**src/rtl/ctx_pkg.sv**
```systemverilog
// Shared definitions for the context save/restore sequencer: state encoding,
// register-index width and a state classification helper.
package ctx_pkg;

    localparam int CTX_REG_IDX_W = 3;
    // One extra bit so the index can also address the trailing checksum slot.
    localparam int CTX_CNT_W     = CTX_REG_IDX_W + 1;

    typedef enum logic [2:0] {
        ST_IDLE,
        ST_SAVE,
        ST_RESTORE,
        ST_DRAIN,
        ST_DONE
    } ctx_state_t;

    function automatic logic ctx_is_active(input ctx_state_t s);
        return (s == ST_SAVE) || (s == ST_RESTORE) || (s == ST_DRAIN);
    endfunction

endpackage

```
**src/rtl/ctx_seq.sv**
```systemverilog
// Context sequencer: copies NUM_REGS CPU registers to a memory frame (save) or
// back (restore). Define CTX_SEQ_CHECKSUM_EN to append and verify an XOR byte.
module ctx_seq
    import ctx_pkg::*;
#(
    parameter int NUM_REGS = 8,
    parameter int ADDR_W   = 16
) (
    input  logic                     clk,
    input  logic                     rst,
    input  logic                     save_req,
    input  logic                     restore_req,
    input  logic [ADDR_W-1:0]        base_addr,
    output logic                     busy,
    output logic                     done,
    output logic                     err,
    output logic [CTX_REG_IDX_W-1:0] rX_addr,
    input  logic [7:0]               rX,
    output logic                     rf_write_en,
    output logic [CTX_REG_IDX_W-1:0] rf_write_addr,
    output logic [7:0]               rf_in,
    output logic [ADDR_W-1:0]        mem_addr,
    output logic [7:0]               mem_wdata,
    output logic                     mem_write_en,
    output logic                     mem_read_en,
    input  logic [7:0]               mem_rdata
);

`ifdef CTX_SEQ_CHECKSUM_EN
    localparam int LAST_IDX = NUM_REGS;
`else
    localparam int LAST_IDX = NUM_REGS - 1;
`endif
    localparam logic [CTX_CNT_W-1:0] LAST_CNT = CTX_CNT_W'(LAST_IDX);

    ctx_state_t                 r_state;
    logic [CTX_CNT_W-1:0]       r_idx;
    logic [ADDR_W-1:0]          r_base;
    logic                       r_rd_valid;
    logic [CTX_REG_IDX_W-1:0]   r_rd_idx;

    logic                       w_run;
    logic                       w_accept;
    logic                       w_csum_slot;
    logic                       w_wr_en;
    logic                       w_rd_en;
    logic                       w_rf_we;
    logic [7:0]                 w_wdata;

    // Reset masks every output in the same cycle, before the state register
    // has had an edge to return to IDLE.
    assign w_run    = ~rst;
    assign w_accept = (r_state == ST_IDLE) && (save_req || restore_req);
    assign w_wr_en  = w_run && (r_state == ST_SAVE);
    assign w_rd_en  = w_run && (r_state == ST_RESTORE);
    assign w_rf_we  = w_run && r_rd_valid;

    // NOTE: sequential state uses <= so every register samples pre-edge values.
    always_ff @(posedge clk) begin
        if (rst) begin
            r_state    <= ST_IDLE;
            r_idx      <= '0;
            r_base     <= '0;
            r_rd_valid <= 1'b0;
            r_rd_idx   <= '0;
        end else begin
            // Read data returns one cycle later; the checksum byte is never
            // forwarded to the register file.
            r_rd_valid <= (r_state == ST_RESTORE) && !w_csum_slot;
            r_rd_idx   <= r_idx[CTX_REG_IDX_W-1:0];
            case (r_state)
                ST_IDLE: begin
                    if (save_req) begin
                        r_state <= ST_SAVE;
                        r_base  <= base_addr;
                        r_idx   <= '0;
                    end else if (restore_req) begin
                        r_state <= ST_RESTORE;
                        r_base  <= base_addr;
                        r_idx   <= '0;
                    end
                end
                ST_SAVE: begin
                    if (r_idx == LAST_CNT) begin
                        r_state <= ST_DONE;
                    end else begin
                        r_idx <= r_idx + CTX_CNT_W'(1);
                    end
                end
                ST_RESTORE: begin
                    if (r_idx == LAST_CNT) begin
                        r_state <= ST_DRAIN;
                    end else begin
                        r_idx <= r_idx + CTX_CNT_W'(1);
                    end
                end
                ST_DRAIN: r_state <= ST_DONE;
                ST_DONE:  r_state <= ST_IDLE;
                default:  r_state <= ST_IDLE;
            endcase
        end
    end

`ifdef CTX_SEQ_CHECKSUM_EN
    logic [7:0] r_csum;
    logic       r_err;
    logic       r_chk_valid;

    assign w_csum_slot = (r_idx == CTX_CNT_W'(NUM_REGS));

    always_ff @(posedge clk) begin
        if (rst) begin
            r_csum      <= '0;
            r_err       <= 1'b0;
            r_chk_valid <= 1'b0;
        end else begin
            r_chk_valid <= (r_state == ST_RESTORE) && w_csum_slot;
            if (w_accept) begin
                r_csum <= '0;
                r_err  <= 1'b0;
            end else if (w_wr_en && !w_csum_slot) begin
                r_csum <= r_csum ^ rX;
            end else if (w_rf_we) begin
                r_csum <= r_csum ^ mem_rdata;
            end
            if (r_chk_valid && (mem_rdata != r_csum)) begin
                r_err <= 1'b1;
            end
        end
    end

    assign w_wdata = w_csum_slot ? r_csum : rX;
    assign err     = w_run && r_err;
`else
    assign w_csum_slot = 1'b0;
    assign w_wdata     = rX;
    assign err         = 1'b0;
`endif

    assign busy          = w_run && ctx_is_active(r_state);
    assign done          = w_run && (r_state == ST_DONE);
    assign mem_write_en  = w_wr_en;
    assign mem_read_en   = w_rd_en;
    assign rf_write_en   = w_rf_we;
    assign rX_addr       = r_idx[CTX_REG_IDX_W-1:0];
    assign mem_addr      = r_base + ADDR_W'(r_idx);
    assign mem_wdata     = w_wdata;
    assign rf_write_addr = r_rd_idx;
    assign rf_in         = mem_rdata;

endmodule

```
**config.mk**
```make
export PLATFORM = ihp-sg13g2
export DESIGN_NAME = ctx_seq
export DESIGN_NICKNAME = d
export VERILOG_FILES = /design/src/rtl/ctx_pkg.sv /design/src/rtl/ctx_seq.sv
export SDC_FILE = /design/constraint.sdc
export NUM_CORES = 1
export LEC_CHECK = 0
export ABC_AREA = 1
export BUFFER_PORTS_ARGS = -buffer_cell sg13g2_buf_2
export CAP_MARGIN = 20
export CORE_MARGIN = 24
export CORE_UTILIZATION = 43
export DETAILED_ROUTE_END_ITERATION = 12
export PLACE_DENSITY = 0.78
export SETUP_SLACK_MARGIN = 0.2
export SYNTH_ARGS = -nofsm -noshare
export SYNTH_HDL_FRONTEND = slang
export SYNTH_SLANG_ARGS = --single-unit
export TNS_END_PERCENT = 1
```
**constraint.sdc**
```tcl
create_clock -name clk -period 1.5 [get_ports clk]
set_input_delay 0.15 -clock clk [delete_from_list [all_inputs] [get_ports clk]]
set_output_delay 0.15 -clock clk [all_outputs]
set_load 0.02 [all_outputs]
```
# [Yosys cells after proc, flatten, opt, wreduce, memory -nomap -nowiden]
# Index checks and enable logic that the tools add are counted.
# W data, S select, Z words.
[op_classes] add_sub_neg=2 eq_ne=9 muxes=11 bitwise_logic=1 n_reduce_logical=14
[ops] op="$mux W16" n=2
[ops] op="$add A16 B4 Y16" n=1
[ops] op="$mux W3" n=4
[ops] op="$mux W4" n=3
[ops] op="$pmux W3 S4" n=1
[ops] op="$pmux W4 S2" n=1
[ops] op="$eq A3 B2 Y1 const B" n=2
[ops] op="$reduce_and A3 Y1" n=2
[ops] op="$logic_and A1 B1 Y1" n=5
[ops] op="$add A4 B1 Y4 const B" n=1
[ops] op="$eq A4 B3 Y1 const B" n=1
[ops] op="$ne A2 B2 Y1 const B" n=2
[ops] op="$reduce_bool A2 Y1" n=2
[ops] op="$eq A3 B1 Y1 const B" n=1
[ops] op="$eq A3 B3 Y1 const B" n=1
[ops] op="$logic_not A3 Y1" n=1
[ops] op="$ne A3 B3 Y1 const B" n=1
[ops] op="$logic_or A1 B1 Y1" n=2
[ops] op="$ne A2 B1 Y1 const B" n=1
[ops] op="$reduce_and A2 Y1" n=1
[ops] op="$reduce_or A2 Y1" n=1
[ops] op="$not A1 Y1" n=1
[totals] ff_bits=27 in_bits=36 out_inout_bits=44 elab_cells=42

# [Longest topological paths before layout]
# Gate-level depths: netlist of run 1.
[depth] ltp_word=4 ltp_mapped=13 mapped_depth_nobuf=13

# [Least setup slack after synthesis of run 1]
# No wires, ideal clock.
[synth_timing] path_type="reg-to-output" startpoint="register r_idx[0]" endpoint="output mem_addr[15]" arrival_time_ns=1.529 required_time_ns=1.350 path_slack_ns=-0.179 stages_incl_launch_ff=14 path_buffers=0 cell_sequence="dfrbpq_1 nand2_2 o21ai_1 nand2_1 nand2_2 nand2_2 nand2_2 nand4_1 nor3_2 nand4_1 nor2_1 nand3_1 nand2_1 nand2_1"
[synth_between] elab_chain_cells=1
[synth_rtl] element="from (decl)" line="ctx_seq.sv:37" text="logic [CTX_CNT_W-1:0] r_idx;"
[synth_rtl] element="from (signal assigned)" line="ctx_seq.sv:87" text="r_idx <= r_idx + CTX_CNT_W'(1);"
[synth_rtl] element="from (signal assigned)" line="ctx_seq.sv:94" text="r_idx <= r_idx + CTX_CNT_W'(1);"
[synth_rtl] element="$add A16 B4 Y16" line="ctx_seq.sv:146" text="assign mem_addr = r_base + ADDR_W'(r_idx);"
[synth_rtl] element="to (decl)" line="ctx_seq.sv:22" text="output logic [ADDR_W-1:0] mem_addr,"
# Every way passes these cells.

# [Worst setup path in the final report of run 1]
[layout_timing] startpoint="register r_base[0]" endpoint="output mem_addr[15]"
[layout_between] elab_chain_cells=1
[layout_rtl] element="from (decl)" line="ctx_seq.sv:38" text="logic [ADDR_W-1:0] r_base;"
[layout_rtl] element="from (signal assigned)" line="ctx_seq.sv:75" text="r_base <= base_addr;"
[layout_rtl] element="from (signal assigned)" line="ctx_seq.sv:79" text="r_base <= base_addr;"
[layout_rtl] element="$add A16 B4 Y16" line="ctx_seq.sv:146"
# Every way passes these cells.

==> flow_metrics.env, run 1 <==
export IMPL_cts_tree="built"
export IMPL_finalWorstSetupSlack_ns=-0.2901
export IMPL_fin_crit_ns=1.790
export IMPL_areaGrowthSynthToFinish_pct=26.36
export IMPL_ys_seq_area_share_pct=47.68
export IMPL_totalWireLength_mm=5.515
export IMPL_metal4_length_um=48
export IMPL_drt_first_iter_violations=86
export IMPL_core_rowCount=20
export IMPL_cp_arrival_ns=1.64
export IMPL_crit_path_max_fanout=3
export IMPL_min_delay_path_depth=3
export IMPL_crit_path_top_delay_cell="dfrbpq_2"
export IMPL_die_y_um=128.3
export IMPL_synth_cell_types=21
export IMPL_layout_area_seq_um2=1328
export IMPL_drv_slew=0
export IMPL_metal2_length_mm=3.047
export IMPL_ctsHoldBuffers=0
export IMPL_n_antenna_cell=0
export IMPL_num_vias=1359
export IMPL_taps=0
export IMPL_ctsHtreeMaxLevel=2
export IMPL_syn_inst=198
export IMPL_relSlewSlack_pct=92.60
export IMPL_rsz0062_at_grt="true"
export IMPL_multi_input_area_um2=1109
export IMPL_cts_buffers=5
export IMPL_drtPass1Iterations=4
export IMPL_gp_congestion=0.5094
export IMPL_finalCoreUtilization_pct=57.84
export IMPL_routed_via_density=4.942
export IMPL_ys_warn_count=1
export IMPL_placed_area_um2=3351
export IMPL_required_ns=1.35
export IMPL_startpoint_type="flop"
export IMPL_grt_pass1_wl_mm=8.496
export IMPL_nets=312
export IMPL_crit_chain="nand2_2, o21ai_1, nand2_1, nand2_2, nand2_2, nand2_2, nand4_1, nor3_2, nand4_1, buf_2, nor3_2, nand3_1, nand2_1, buf_2"
export IMPL_io_pins=80
export IMPL_crit_type="flop to output pin"
export IMPL_ys_ff_latch=27
export IMPL_synth_flop_cell="dfrbpq_1"
export IMPL_holdWs_ns=0.1153
export IMPL_hold_viol=0
export IMPL_drive_above_1_share_pct=26.91
export IMPL_r2r_cells=11
export IMPL_initial_core_util_pct=45.78
export IMPL_leakage_nw=178.0
export IMPL_cpPeakStageDelay_ns=0.20
export IMPL_antenna_found_initial=0
export IMPL_fp_dieW_um=128.3
export IMPL_fin_tns_setup_ns=-1.594
export IMPL_grt_usage_pct=4.762
export IMPL_max_cap_violations=0
export IMPL_cpLargestDelayFamily="simple AND/OR/NAND/NOR gates"
export IMPL_fin_area_um2=3505
export IMPL_hold_class="input pin to flop"
export IMPL_vdd_drop_max_uv=6741
export IMPL_grt_remaining_overflow=0
export IMPL_final_fill_count=340
export IMPL_status="finished with violations"
export IMPL_netlist_area_um2=2774
export IMPL_violations="setup timing"
export IMPL_setup_viol=8
export IMPL_wl_per_cell_um=20.05
export IMPL_wl_metal3_mm=2.419
export IMPL_dp_hpwl_mm=4.530
export IMPL_clk_path_buf_depth=2
export IMPL_fin_skew_ns=0.004611
export IMPL_syn_mean_instance_area_um2=14.01
export IMPL_cp_num_cells=14
export IMPL_worstPathBufferInverterCount=2
export IMPL_drc_errors=0
export IMPL_port_buffers=46
export IMPL_mostFrequentLayoutCells="52 x buf_2, 28 x inv_1, 27 x tiehi"
export IMPL_drv_fanout=0
export IMPL_insertion_delay_ns=0.20
export IMPL_fmax_ghz=0.5586
export IMPL_fin_crit_sh_pct=119.3
export IMPL_cts_sinks=27
export IMPL_place_ws_ns=-0.08515
export IMPL_grt_max_degree=9
export IMPL_core_area_um2=6060
export IMPL_grt_pass1_vias=1393
export IMPL_die_area_um2=16470
export IMPL_antenna_left=0
export IMPL_pwr_density_cell_nw_per_um2=752.5
export IMPL_tightestPinTransition_ns=0.1854
export IMPL_clk_pin_slew_ns=0.05
export IMPL_layout_cells_most_common="buf_2"
export IMPL_cts_root_buf="buf_4"
export IMPL_critPathMostFrequentCell="nand2_2"
export IMPL_worstSetupEndpointType="output pin"
## worst paths after layout
path	start	to	slack (ns)
min	base_addr[1]	r_base[1]	0.12
max	r_base[0]	mem_addr[15]	-0.29
max reg2reg	r_idx[0]	r_state[1]	0.16
min reg2reg	r_base[15]	r_base[15]	0.32
## timing repair
action | 4_1_cts | 5_1_grt
resized for setup | 1 | 16
setup buffers | 0 | 3
pin swaps | 0 | 6
endpoints found under the setup margin | 12 | 31
## layer usage
metal   track usage, %  vias up  part of all wire (%)
Metal4         0.02865        0                  0.87
Metal3           7.557       18                    44
Metal1               -      764                     -
Metal2           11.98      577                    55
Metal5               0        -                     0
## area by class of cell
type	count	share of cell area [%]
inverter	29	4.607
clock inverter	1	0.1553
multi-input combinational	114	31.63
timing repair buffer	71	17.86
sequential	27	37.89
clock buffer	5	2.070
tie	28	5.797
## cells by family (layout without fill, tap and decap cells)
| family | count (synthesis) | in the layout | share of synthesized area [%] |
|---|---|---|---|
| AOI/OAI and AO/OA | 47 | 47 | 15.57 |
| xor gates and xnor gates | 13 | 13 | 6.802 |
| buffers and inverters | 55 | 106 | 12.49 |
| DFF | 27 | 27 | 47.68 |
| other | 2 | 28 | 0.5232 |
| and+or+nand+nor | 54 | 54 | 16.94 |
## tightest hold or removal path: stages
cell	delay (ns)
buf_2	0.06
inv_1	0.03
a21oi_1	0.04
## where the power goes
part | internal (W) | total (W) | switching (W)
Sequential | 0.00128 | 0.00138 | 0.0000973
Combinational | 0.000380 | 0.000992 | 0.000611
Clock | 0.000125 | 0.000271 | 0.000145
## metrics by stage
step                      power, W  instances
after floorplan           0.001998        224
after global placement    0.002316        266
after detailed placement  0.002339        266
after CTS                 0.002612        272
after global routing      0.002813        275
final                     0.002638        275
## registers in the layout, indices dropped and copies added (netlist names)
| name | cells |
|---|---|
| r_base | 16 |
| rf_write_addr | 3 |
| r_idx | 4 |
| r_state | 3 |
| r_rd_valid | 1 |
## synth_stat cells (4+ instances only)
cell type,instances,area share (%)
xor2_1,5,2.6
xnor2_1,8,4.2
inv_1,29,5.7
nor2_1,18,4.7
buf_1,26,6.8
dfrbpq_1,27,48
nand2_1,11,2.9
nand2_2,4,1.6
nor2b_1,5,1.6
o21ai_1,21,6.9
a21oi_1,25,8.2
nand3_1,4,1.3
Note: power is estimated with default switching activity, not from simulation.
==> run 2: changes to the inputs <==
ABC_AREA = not set   (was 1)
CORE_UTILIZATION = 45   (was 43)
PLACE_DENSITY = 0.79   (was 0.78)
==> run 2 against run 1 <==
Against the previous run:
- sequential power is 13% lower
- global-route usage is 0.18 points higher
- die area is 4.0% higher
- the flow now finishes without violations
- worst hold slack better by 0.0027 ns
- synthesized cell count is 8.1% higher
- clock skew is 0.00070 ns lower
- register-to-register slack better by 0.10 ns
- via count is 9.8% higher
- critical path depth is 7 lower
- sequential cell count stayed put
==> flow_metrics.env, run 2 <==
export IMPL_finalCoreUtilization_pct=57.12
export IMPL_antenna_found_initial=0
export IMPL_ys_seq_area_share_pct=42.81
export IMPL_wl_per_cell_um=21.97
export IMPL_required_ns=1.35
export IMPL_cpPeakStageDelay_ns=0.20
export IMPL_taps=0
export IMPL_grt_pass1_vias=1455
export IMPL_grt_usage_pct=4.943
export IMPL_metal2_length_mm=3.615
export IMPL_grt_remaining_overflow=0
export IMPL_fin_crit_sh_pct=93.10
export IMPL_drive_above_1_share_pct=27.27
export IMPL_pwr_density_cell_nw_per_um2=559.5
export IMPL_dp_hpwl_mm=4.888
export IMPL_power_w=0.002094
export IMPL_syn_mean_instance_area_um2=14.44
export IMPL_n_antenna_cell=0
export IMPL_synth_cell_types=30
export IMPL_fp_dieW_um=130.9
export IMPL_gp_congestion=0.4902
export IMPL_antenna_left=0
export IMPL_place_ws_ns=0.1121
export IMPL_drv_slew=0
export IMPL_yosysMostFrequentCell="nand2_1"
export IMPL_totalWireLength_mm=6.283
export IMPL_crit_chain="a22oi_1, nor4_2, nor4_2, buf_2, nor2_1, xor2_1, buf_2"
export IMPL_crit_type="flop to output pin"
export IMPL_cpLargestDelayFamily="simple AND/OR/NAND/NOR gates"
export IMPL_port_buffers=46
export IMPL_ys_warn_count=1
export IMPL_hold_class="input pin to flop"
export IMPL_io_pins=80
export IMPL_setup_viol=0
export IMPL_areaGrowthSynthToFinish_pct=21.14
export IMPL_core_rowCount=21
export IMPL_synth_top_area_share_pct=42.81
export IMPL_metal4_length_um=147
export IMPL_vdd_drop_max_uv=11310
export IMPL_worstPathBufferInverterCount=2
export IMPL_nets=323
export IMPL_largest_reg_flops=16
export IMPL_fmax_ghz=0.7161
export IMPL_leakage_nw=188.1
export IMPL_yosys_top_cells_area="dfrbpq_1 43%, nand2_1 10%, a21oi_1 7.0%"
export IMPL_relSlewSlack_pct=86.98
export IMPL_finalWorstSetupSlack_ns=0.1036
export IMPL_top_register="r_base"
export IMPL_crit_path_max_fanout=7
export IMPL_fin_area_um2=3743
export IMPL_cts_root_buf="buf_4"
export IMPL_drt_first_iter_violations=140
export IMPL_fin_crit_ns=1.396
export IMPL_ys_top_cells_by_count="43 x nand2_1, 27 x dfrbpq_1, 26 x buf_1"
export IMPL_drc_errors=0
export IMPL_synth_flop_cell="dfrbpq_1"
export IMPL_grt_max_degree=9
export IMPL_grt_pass1_wl_mm=9.604
export IMPL_status="completed"
export IMPL_synth_largest_area_cell="dfrbpq_1"
export IMPL_crit_path_top_delay_cell="dfrbpq_2"
export IMPL_rsz0062_at_grt="true"
export IMPL_mostFrequentLayoutCells="49 x buf_2, 41 x nand2_1, 27 x tiehi"
export IMPL_core_area_um2=6554
export IMPL_worstSetupEndpointType="output pin"
export IMPL_fin_tns_setup_ns=0
export IMPL_startpoint_type="flop"
export IMPL_ctsHtreeMaxLevel=2
export IMPL_cts_sinks=27
export IMPL_drtPass1Iterations=4
export IMPL_top_regs="r_base: 16 flops, r_idx: 4 flops"
export IMPL_ctsHoldBuffers=0
export IMPL_insertion_delay_ns=0.19
export IMPL_cts_buffers=5
export IMPL_die_area_um2=17130
export IMPL_cts_tree="built"
export IMPL_drv_fanout=0
export IMPL_syn_inst=214
export IMPL_final_fill_count=389
export IMPL_tightestPinTransition_ns=0.3266
export IMPL_clk_pin_slew_ns=0.05
export IMPL_wl_metal3_mm=2.521
export IMPL_initial_core_util_pct=47.15
export IMPL_routed_via_density=5.217
export IMPL_max_cap_violations=0
export IMPL_placed_area_um2=3507
export IMPL_layout_cells_most_common="buf_2"
export IMPL_ys_ff_latch=27
export IMPL_cp_arrival_ns=1.25
export IMPL_fin_skew_ns=0.003907
export IMPL_num_vias=1492
export IMPL_die_y_um=130.9
export IMPL_netlist_area_um2=3090
export IMPL_clk_path_buf_depth=2
export IMPL_hold_viol=0
[run 2: cell count changes after synthesis, moves of 6 or more]
cell     before  now
o21ai_1      21    3
inv_1        29    9
nand2_1      11   43
xor2_1        5   11
[run 2: what timing repair did]
item / CTS / global route
endpoints found under the setup margin: 12 / 23
pin swaps: 8 / 1
resized for setup: 19 / 0
setup buffers: 10 / 0
[run 2: worst paths after layout]
check,start,end,slack [ns],cells after the start
setup reg to reg,r_idx[1],r_state[1],0.26,5
hold / removal,base_addr[12],r_base[12],0.12,3
setup / recovery,r_idx[1],mem_addr[6],0.10,7
hold reg to reg,r_base[14],r_base[14],0.31,2
[run 2: cell type report]
type / count / area (um^2) / area share [%]
clock buffer: 5 / 72.58 / 1.939
clock inverter: 1 / 5.443 / 0.1454
inverter: 9 / 48.99 / 1.309
multi-input combinational: 145 / 1464 / 39.12
sequential: 27 / 1337 / 35.72
tie: 28 / 203.2 / 5.429
timing repair buffer: 71 / 611.5 / 16.34
[run 2: cells by family (layout without fill, tap and decap cells)]
group | Yosys count | in the layout | share of synthesized area, %
AOI/OAI and AO/OA | 29 | 29 | 8.748
xor gates and xnor gates | 20 | 20 | 9.395
buffers and inverters | 40 | 86 | 11.27
DFF | 27 | 27 | 42.81
muxes | 1 | 1 | 0.5872
other | 2 | 28 | 0.4698
and+or+nand+nor | 95 | 95 | 26.72
[run 2: worst min-delay path, cell delays in order]
cell,delay [ns]
buf_2,0.06
nand2_1,0.03
a21oi_1,0.05
[run 2: power by group]
| group | total [W] | switching [W] | internal, W |
|---|---|---|---|
| Sequential | 0.00120 | 0.0000738 | 0.00113 |
| Combinational | 0.000612 | 0.000366 | 0.000246 |
| Clock | 0.000280 | 0.000154 | 0.000126 |
| Total | 0.00209 | 0.000594 | 0.00150 |
[run 2: routing by layer]
metal,part of all wire (%),track usage [%],up-vias
Metal5,0,0,-
Metal4,2.3,0.1592,0
Metal3,40,6.796,33
Metal2,58,13.67,649
Metal1,-,-,810
[run 2: metrics by stage]
stage | hold slack (ns) | instances
detailed placement | 0.3001 | 270
finish | 0.1180 | 286
global placement | 0.2939 | 270
CTS | 0.1127 | 286
floorplan | 0.2558 | 240
global route | 0.1061 | 286
==> run 3: changes to the inputs <==
CORE_UTILIZATION = 50   (was 45)
CTS_CLUSTER_SIZE = 8   (was not set)
PLACE_DENSITY = 0.83   (was 0.79)
clock period = 1.6 ns   (was 1.5 ns; I/O delays follow)
==> run 3 against run 2 <==
Against the previous run:
- critical path depth unchanged
- via count up 1.4%
- die area down 6.4%
- register-to-register slack better by 0.04 ns
- count of clock-buffer cells in the layout unchanged
- sequential share of layout area down 0.25 points
- worst hold slack better by 0.0091 ns
- cell area up 0.15%
- clock skew down 0.00069 ns
- wire length up 2.1%
- sequential cell count unchanged
- power down 6.0%
- largest power group unchanged
==> flow_metrics.env, run 3 (synthesis results as in run 2) <==
export IMPL_grt_remaining_overflow=0
export IMPL_relSlewSlack_pct=83.68
export IMPL_io_pins=80
export IMPL_taps=0
export IMPL_metal2_length_mm=3.514
export IMPL_required_ns=1.44
export IMPL_r2r_cells=5
export IMPL_multi_input_area_um2=1455
export IMPL_rrSetupSlack_ns=0.30
export IMPL_min_from="rst"
export IMPL_dp_hpwl_mm=4.939
export IMPL_fin_crit_sh_pct=92.21
export IMPL_rsz0062_at_grt="true"
export IMPL_drv_slew=0
export IMPL_leakage_nw=150.8
export IMPL_grt_pass1_vias=1517
export IMPL_crit_path_max_fanout=8
export IMPL_n_antenna_cell=0
export IMPL_insertion_delay_ns=0.19
export IMPL_nets=324
export IMPL_fp_dieW_um=126.6
export IMPL_drt_first_iter_violations=107
export IMPL_layout_area_seq_um2=1330
export IMPL_die_area_um2=16030
export IMPL_reg2reg_to="r_base[12]"
export IMPL_r2r_start="r_state[2]"
export IMPL_top_register="r_base"
export IMPL_grt_pass1_wl_mm=9.921
export IMPL_core_rowCount=20
export IMPL_cts_sinks=27
export IMPL_min_delay_path_depth=2
export IMPL_vdd_drop_max_uv=2000
export IMPL_fin_skew_ns=0.003220
export IMPL_totalWireLength_mm=6.414
export IMPL_drtPass1Iterations=4
export IMPL_fmax_ghz=0.6778
export IMPL_num_vias=1513
export IMPL_gp_congestion=0.4937
export IMPL_crit_type="flop to output pin"
export IMPL_core_area_um2=5915
export IMPL_die_y_um=126.6
export IMPL_power_w=0.001970
export IMPL_initial_core_util_pct=52.24
export IMPL_areaGrowthSynthToFinish_pct=21.32
export IMPL_clk_pin_slew_ns=0.05
export IMPL_clk_path_buf_depth=2
export IMPL_cts_root_buf="buf_4"
export IMPL_hold_viol=0
export IMPL_cts_tree="built"
export IMPL_mostFrequentLayoutCells="48 x buf_2, 41 x nand2_1, 27 x tiehi"
export IMPL_worstSetupEndpointType="output pin"
export IMPL_antenna_found_initial=0
export IMPL_ctsHoldBuffers=0
export IMPL_grt_usage_pct=5.614
export IMPL_routed_via_density=5.272
export IMPL_antenna_left=0
export IMPL_layout_cells_most_common="buf_2"
export IMPL_setup_viol=0
export IMPL_tightestPinTransition_ns=0.4093
export IMPL_status="completed"
export IMPL_cp_arrival_ns=1.32
export IMPL_hold_class="input pin to flop"
export IMPL_final_fill_count=318
export IMPL_wl_per_cell_um=22.35
export IMPL_max_cap_violations=0
export IMPL_grt_max_degree=9
export IMPL_fin_crit_ns=1.475
export IMPL_ctsHtreeMaxLevel=2
export IMPL_metal4_length_um=349
export IMPL_pwr_density_cell_nw_per_um2=525.4
export IMPL_hold_end="r_state[0]"
export IMPL_largest_reg_flops=16
export IMPL_port_buffers=46
export IMPL_cts_buffers=5
export IMPL_startpoint_type="flop"
export IMPL_wl_metal3_mm=2.550
export IMPL_drv_fanout=0
export IMPL_drive_above_1_share_pct=25.44
export IMPL_top_regs="r_base: 16 flops, r_idx: 4 flops"
export IMPL_drc_errors=0
export IMPL_fin_tns_setup_ns=0
## run 3: cell types whose count changed in the layout (fill, tap and decap cells not counted)
cell,delta
dfrbpq_1,+4
dfrbpq_2,-4
a21oi_1,+1
a21oi_2,-1
buf_1,+1
buf_2,-1
buf_8,+1
nor2_1,-1
nor2_2,+1
nor3_1,+1
nor3_2,-1
## run 3: final cells by class
class,instances,share of cell area [%]
Timing Repair Buffer,72,16.89
Multi-Input combinational cell,145,38.82
Sequential cell,27,35.48
Inverter,9,1.307
Tie cell,28,5.421
Clock inverter,1,0.1452
Clock buffer,5,1.936
## run 3: metal layers
layer / global-route usage, % / vias up / share of wire [%]
Metal1: - / 816 / -
Metal2: 15.33 / 642 / 55
Metal3: 7.682 / 55 / 40
Metal4: 0.4405 / 0 / 5.4
Metal5: 0 / - / 0
## run 3: through the flow
step	instance area, um^2	hold WS [ns]	std cells	utilization [%]	worst slack [ns]
after global routing	3749	0.1146	287	63.37	0.02358
after global placement	3509	0.2891	268	59.33	0.2338
final	3749	0.1271	287	63.37	0.1247
after CTS	3716	0.1213	284	62.82	0.1369
after detailed placement	3509	0.3004	268	59.33	0.07722
after floorplan	3279	0.2658	240	-	0.3412
## run 3: worst max-delay path: stages, from the launching register on
cell,delay (ns)
dfrbpq_2,0.20
a22oi_1,0.20
nor4_2,0.09
nor4_2,0.17
buf_4,0.17
nor2_2,0.05
xnor2_1,0.11
buf_2,0.13
## run 3: repair_timing
action | CTS | global route
endpoints found under the setup margin | 11 | 19
resized for setup | 11 | 3
hold endpoints to repair | 0 | 0
setup buffers | 10 | 3
cloned | 0 | 0
pin swaps | 5 | 1
## run 3: power by group
part	total [W]	switching [W]	internal, W
Sequential	0.00112	0.0000693	0.00106
Combinational	0.000587	0.000340	0.000247
Clock	0.000259	0.000141	0.000118
## run 3: worst max path at each step
stage / slack, ns / start / cells after the start / endpoint
after CTS: 0.14 / r_base[5] / 7 / mem_addr[15]
after floorplan: 0.34 / r_idx[0] / 7 / mem_addr[15]
after global routing: 0.02 / r_base[1] / 7 / mem_addr[6]
final: 0.12 / r_base[1] / 7 / mem_addr[7]
after global placement: 0.23 / r_idx[0] / 7 / mem_addr[10]
after detailed placement: 0.08 / r_idx[0] / 7 / mem_addr[7]
